## src/rtl/apb_cmd_master.sv

```systemverilog
// apb_cmd_master: single-outstanding command-to-APB requester with response handshake and access timeout
module apb_cmd_master #(
    parameter int ADDR_WIDTH     = 32,
    parameter int DATA_WIDTH     = 32,
    parameter int TIMEOUT_CYCLES = 16
) (
    input  logic                  pclk,
    input  logic                  preset,
    input  logic                  cmd_valid,
    output logic                  cmd_ready,
    input  logic                  cmd_write,
    input  logic [ADDR_WIDTH-1:0] cmd_addr,
    input  logic [DATA_WIDTH-1:0] cmd_wdata,
    output logic                  rsp_valid,
    input  logic                  rsp_ready,
    output logic [DATA_WIDTH-1:0] rsp_rdata,
    output logic                  rsp_timeout,
    output logic [ADDR_WIDTH-1:0] paddr,
    output logic                  psel,
    output logic                  penable,
    output logic                  pwrite,
    output logic [DATA_WIDTH-1:0] pwdata,
    input  logic [DATA_WIDTH-1:0] prdata,
    input  logic                  pready
);
    typedef enum logic [1:0] {IDLE, SETUP, ACCESS, RESP} state_t;
    localparam bit       TO_EN   = TIMEOUT_CYCLES != 0;
    localparam logic [7:0] TO_LAST = 8'(TIMEOUT_CYCLES - 1);
    state_t     state, state_n;
    logic [7:0] wait_cnt;
    logic       timed_out;
    assign cmd_ready = state == IDLE;
    assign timed_out = TO_EN && wait_cnt == TO_LAST;
    // state register; reset abandons any transfer in flight
    always_ff @(posedge pclk) begin
        state <= preset ? IDLE : state_n;
    end
    // next-state decode; pready beats timeout in the last permitted cycle
    always_comb begin
        state_n = state;
        case (state)
            IDLE:    state_n = cmd_valid ? SETUP : IDLE;
            SETUP:   state_n = ACCESS;
            ACCESS:  state_n = (pready || timed_out) ? RESP : ACCESS;
            RESP:    state_n = rsp_ready ? IDLE : RESP;
            default: state_n = IDLE;
        endcase
    end
    // registered APB and response outputs derived from the upcoming state
    always_ff @(posedge pclk) begin
        if (preset) begin
            psel        <= 1'b0;
            penable     <= 1'b0;
            pwrite      <= 1'b0;
            paddr       <= '0;
            pwdata      <= '0;
            rsp_valid   <= 1'b0;
            rsp_rdata   <= '0;
            rsp_timeout <= 1'b0;
            wait_cnt    <= '0;
        end else begin
            psel      <= state_n == SETUP || state_n == ACCESS;
            penable   <= state_n == ACCESS;
            rsp_valid <= state_n == RESP;
            if (state == IDLE && cmd_valid) begin
                paddr    <= {cmd_addr[ADDR_WIDTH-1:2], 2'b00};
                pwrite   <= cmd_write;
                pwdata   <= cmd_write ? cmd_wdata : '0;
                wait_cnt <= '0;
            end
            if (state == ACCESS) begin
                if (pready) begin
                    rsp_rdata   <= pwrite ? '0 : prdata;
                    rsp_timeout <= 1'b0;
                end else if (timed_out) begin
                    rsp_rdata   <= '0;
                    rsp_timeout <= 1'b1;
                end else begin
                    wait_cnt <= wait_cnt + 8'd1;
                end
            end
        end
    end
endmodule

```

## config.mk

```make
export PLATFORM = asap7
export DESIGN_NAME = apb_cmd_master
export DESIGN_NICKNAME = d
export VERILOG_FILES = /design/src/rtl/apb_cmd_master.sv
export SDC_FILE = /design/constraint.sdc
export NUM_CORES = 1
export LEC_CHECK = 0
export BUFFER_PORTS_ARGS = -buffer_cell BUFx2_ASAP7_75t_R
export CORE_MARGIN = 1
export CORE_UTILIZATION = 50
export CORNER = WC
export CTS_CLUSTER_DIAMETER = 40
export DETAILED_ROUTE_END_ITERATION = 10
export PLACE_DENSITY_LB_ADDON = 0.25
export RECOVER_POWER = 100
export SLEW_MARGIN = 25
export SYNTH_ARGS = -nofsm -noshare
export SYNTH_HDL_FRONTEND = slang
export SYNTH_SLANG_ARGS = --single-unit
```

## constraint.sdc

```tcl
# times in ps, capacitances in fF
create_clock -name pclk -period 476 [get_ports pclk]
set_input_delay 95.2 -clock pclk [delete_from_list [all_inputs] [get_ports pclk]]
set_output_delay 95.2 -clock pclk [all_outputs]
set_load 2 [all_outputs]
```

==> results of run 1 <==
==> cell type report <==
cell class	count	area (um^2)	area share (%)
clock inverter	5	0.656	0.725
timing repair buffer	213	15.8	17.4
multi-input combinational	308	31.7	35.1
sequential	109	31.8	35.1
inverter	143	6.27	6.93
tie	2	0.0875	0.0967
tap	90	2.62	2.90
clock buffer	11	1.56	1.72
==> sequential cells by signal (all words and copies together) (netlist names) <==
register,cells
pwdata,32
rsp_rdata,32
paddr,30
wait_cnt,8
state,2
penable,1
psel,1
pwrite,1
rsp_timeout,1
rsp_valid,1
==> per-layer routing <==
metal / up-vias / global-route usage [%]
M3: 356 / 16.4
M7: - / 0
M6: 0 / 0
M1: 2309 / -
M4: 117 / 5.18
M5: 0 / 5.12
M2: 2877 / 19.3
==> worst reg2reg max path: cells and delay by family, from the launching register on <==
kind / cells / stage delay, ps
AOI/OAI and AO/OA: 1 / 69
and+or+nand+nor: 3 / 191
buffers and inverters: 1 / 70
DFF: 1 / 109
==> kinds of logic after synthesis <==
| kind of cell | Yosys count | synth area share, % |
|---|---|---|
| other | 1 | 0.0576 |
| AND/OR/NAND/NOR | 196 | 23.5 |
| buffers and inverters | 222 | 16.1 |
| AO/OA/AOI/OAI | 112 | 18.5 |
| flip-flops | 109 | 41.9 |
==> synthesized netlist by cell type, drive strengths merged <==
cell type	number	area, um^2
INV	143	6.27
DFFHQN	109	31.8
BUF	79	5.95
OR2	64	5.60
NOR2	37	3.24
AND3	35	3.06
AND2	34	2.97
AO21	33	2.89
OA211	32	3.73
OA222	32	5.60
OR3	10	0.875
OAI21	6	0.700
OR4	6	0.627
OA21	4	0.408
NOR3	3	0.481
OR5	3	0.350
AOI211	2	0.350
AOI21	2	0.233
AND4	1	0.102
AND5	1	0.292
AO221	1	0.146
NAND2	1	0.0875
NAND3	1	0.160
TIELO	1	0.0437
==> worst max path at each step <==
stage | startpoint | to | slack, ps | depth (start not counted)
after floorplan | wait_cnt[2] | wait_cnt[7] | 80 | 5
after global placement | wait_cnt[2] | wait_cnt[7] | 73 | 4
after detailed placement | wait_cnt[2] | wait_cnt[7] | 66 | 4
after CTS | state[1] | cmd_ready | 45 | 2
after global routing | wait_cnt[6] | rsp_rdata[6] | 24 | 5
final | wait_cnt[6] | rsp_rdata[6] | 34 | 5
==> power breakdown <==
| group | internal (W) | switching [W] | total (W) | leakage, nW |
|---|---|---|---|---|
| sequential | 0.000234 | 0.00000679 | 0.000241 | 289 |
| combinational | 0.0000605 | 0.0000534 | 0.000115 | 888 |
| clock | 0.0000550 | 0.0000721 | 0.000127 | 36.2 |
| total | 0.000350 | 0.000132 | 0.000483 | 1210 |
==> per-stage QoR <==
stage	total power [W]	utilization, %	setup WS, ps	hold WS (ps)	area (um^2)
global route	0.000499	60.7	23.6	9.57	90.5
CTS	0.000487	60.9	44.7	12.2	90.7
global placement	0.000364	59.4	73.0	103	88.5
floorplan	0.000340	-	79.6	97.9	76.0
detailed placement	0.000366	59.4	65.6	103	88.5
finish	0.000483	60.7	33.9	16.0	90.5
==> results.ini, run 1 <==
[setup_path]
reg2reg_setup_slack_ps=34
timing.rr.start=wait_cnt[6]
path_cells=AND4x1 -> AND5x1 -> BUFx6f -> OA222x2 -> NOR2x1
crit_family=simple AND/OR/NAND/NOR gates
rr_worst_depth=5
critPathKind=reg2reg
crit_path_max_fanout=31
end_kind=flip-flop
cp-start-kind=flip-flop
cpPeakStageDelay_ps=113
crit_slowest_cell=AND5x1
cp.required_ps=569
cp.arrival_ps=535
r2r-end=rsp_rdata[6]
crit_buf_inv=1

[logic_synthesis]
ys_seq_area_share_pct=41.9
syn_inst=640
yosysUniqueCellTypes=28
syn_area_per_cell_um2=0.119
ys_warn_count=1
synthesis.area_um2=75.9
ys_ff_latch=109

[detailed_routing]
wl_m4_um=185
wl_um=1580
wl_m3_um=677
drcViolationCount=0
topRoutingLayerUsed=M5
antenna_left=0
dr.first_iter.drc_count=173
first_pass_iters=2
vias=5659
viasPerCell=6.42
wl_m2_um=602
wl_per_cell_um=1.79

[cells_and_area]
drive_above_1_share_pct=50.2
nNetsFinal=888
layoutNonFillerInstCount=881
mostFrequentLayoutCells=205 x BUFx2, 142 x INVx1, 109 x DFFHQNx1, 64 x OR2x2, 37 x NOR2x1
diodes=0
layout_commonest_cell=BUFx2
fillers=811
syn2layout_area_growth_pct=19.1

[timing]
grt_setup_unrepaired=no
fin_crit_ps=442
slew_violations=0
timing.setup.tns_ps=0
max_slew_margin_pct=35.9
finalCritPeriodShare_pct=92.9
worst_slew_pin_slew_ps=205
max_freq_mhz=2260
finClkSkew_ps=7.97
hold_viol_final=0
finalSetupViolations=0

[die]
ioPinCount=204
initial_core_util_pct=51.0
core_um2=149
dieArea_um2=205
row_count=45
die_x_um=14.3
die_y_um=14.3

[cts]
path_clk_slew_ps=46
postCtsSetupBuffers=0
cts_sinks=109
cts.path.max_buffers=2
cts_buffers=9
cts_root_buf=BUFx4
clkLatencyLatePin_ps=99
cts_resized=0
cts_max_level=3
cts.hold.buffers_added=0
cts_tree=built

[worst_hold_path]
hold_depth=2
hold_start=rsp_ready
worstHoldEndpoint=state[1]
hp-class=in2reg

[grt]
grt_use_total_pct=9.29
gr-total-overflow=0
grt_start_max_net_pins=51
grt_pass1_vias=5551
grt_first_pass_wirelength_um=2500

[place]
dp_hpwl_um=1120
gp_congestion=0.553
place_inst=865
port_buffers=199

[power_and_ir_drop]
leakagePower_nw=1210
p_per_area_nw_per_um2=5340
ir_worst_vdd_mv=2.40

[flow_run]
drv_cap=0

[status]
outcome=finished, final reports clean

No activity file was read; power rests on OpenSTA's default activity.
==> run 2, diff against run 1 <==
--- a/config.mk
+++ b/config.mk
@@ -6,11 +6,12 @@
 export NUM_CORES = 1
 export LEC_CHECK = 0
 export BUFFER_PORTS_ARGS = -buffer_cell BUFx2_ASAP7_75t_R
-export CORE_MARGIN = 1
+export CORE_MARGIN = 1.2
 export CORE_UTILIZATION = 50
 export CORNER = WC
 export CTS_CLUSTER_DIAMETER = 40
 export DETAILED_ROUTE_END_ITERATION = 10
+export MAX_ROUTING_LAYER = M5
 export PLACE_DENSITY_LB_ADDON = 0.25
 export RECOVER_POWER = 100
 export SLEW_MARGIN = 25
==> results.ini, run 2 (synthesized netlist as in run 1, its figures left out) <==
[status]
outcome=finished, final reports clean

[setup_path]
reg2reg_setup_slack_ps=42
path_cells=INVx2 -> OR4x1 -> BUFx2 -> OA222x2 -> NOR2x1
cpPeakStageDelay_ps=116
crit_family=buffers and inverters
crit_buf_inv=2
crit_path_max_fanout=32
end_kind=flip-flop
critPathKind=reg2reg
cp.required_ps=549
crit_slowest_cell=DFFHQNx1
cp.arrival_ps=507
cp-start-kind=flip-flop

[timing]
finalSetupViolations=0
hold_viol_final=0
setup_ws_ps=42.3
max_freq_mhz=2310
grt_setup_unrepaired=no
max_slew_margin_pct=24.9
fin_crit_ps=434
whs_ps=19.4
worst_slew_pin_slew_ps=240
timing.setup.tns_ps=0
slew_violations=0
finalCritPeriodShare_pct=91.1
finClkSkew_ps=6.29

[detailed_routing]
drcViolationCount=0
viasPerCell=6.45
dr.first_iter.drc_count=169
antenna_left=0
first_pass_iters=4
vias=5676
wl_per_cell_um=1.87
wl_m2_um=602
wl_m4_um=193
wl_m3_um=737
wl_um=1640

[worst_hold_path]
hp-class=in2reg

[cts]
postCtsSetupBuffers=0
cts_tree=built
cts_resized=0
cts_max_level=3
clkLatencyLatePin_ps=97
cts_buffers=9
cts_sinks=109
cts.path.max_buffers=2
path_clk_slew_ps=44
cts_root_buf=BUFx4
cts.hold.buffers_added=0

[cells_and_area]
syn2layout_area_growth_pct=18.7
drive_above_1_share_pct=50.4
layout_commonest_cell=BUFx2
fin_area_um2=90.2
nNetsFinal=887
mostFrequentLayoutCells=209 x BUFx2, 141 x INVx1, 109 x DFFHQNx1, 64 x OR2x2, 37 x NOR2x1
reg_top3=pwdata x32, rsp_rdata x32, paddr x30
diodes=0

[grt]
gr-total-overflow=0
grt_first_pass_wirelength_um=2580
grt_start_max_net_pins=69
grt_use_total_pct=12.0
grt_pass1_vias=5663

[place]
port_buffers=199
gp_congestion=0.573
place_area_um2=88.4
place_ws_ps=57.0
dp_hpwl_um=1190

[die]
dieArea_um2=217
die_x_um=14.7
initial_core_util_pct=51.0
row_count=45
ioPinCount=204
core_um2=149
die_y_um=14.7

[power_and_ir_drop]
ir_worst_vdd_mv=1.47
p_per_area_nw_per_um2=5270
leakagePower_nw=1210

[flow_run]
drv_cap=0

## run 2: per-stage QoR
| step | cells | power [W] | utilization [%] |
|---|---|---|---|
| 6_report | 880 | 0.000476 | 60.5 |
| 3_5_place_dp | 864 | 0.000366 | 59.3 |
| 5_1_grt | 880 | 0.000491 | 60.5 |
| 2_1_floorplan | 641 | 0.000340 | - |
| 4_1_cts | 880 | 0.000478 | 60.6 |
| 3_3_place_gp | 864 | 0.000364 | 59.3 |
## run 2: routing by layer
metal / vias to the layer above / share of wire (%) / global-route usage, %
M1: 2307 / - / -
M2: 2897 / 37 / 19.2
M3: 361 / 45 / 17.3
M4: 111 / 12 / 4.69
M5: 0 / 6.7 / 4.45
M6: 0 / 0 / -
M7: - / 0 / -
## run 2: worst reg2reg max path: stages, from the launching register on
cell and delay (ps):
DFFHQNx1 116, INVx2 45, OR4x1 62, BUFx2 84, OA222x2 86, NOR2x1 17
## run 2: cell type report
type                            instances  area [um^2]
Multi-Input combinational cell        308         31.9
Sequential cell                       109         31.8
Fill cell                             808         58.8
Inverter                              143         6.28
Tie cell                                2       0.0875
Timing Repair Buffer                  212         15.7
Clock buffer                           14         1.68
Tap cell                               90         2.62
Clock inverter                          2        0.146
## run 2: power breakdown
group	switching (W)	internal [W]	total (W)	leakage, nW
clock network	0.0000672	0.0000520	0.000119	31.6
logic	0.0000539	0.0000603	0.000115	890
registers	0.00000662	0.000234	0.000241	289
## run 2: worst paths after layout
path,from,cells after the start,endpoint
min,rsp_ready,2,state[1]
max,state[0],5,rsp_rdata[9]
min reg2reg,wait_cnt[2],1,wait_cnt[2]
max reg2reg,state[0],5,rsp_rdata[9]
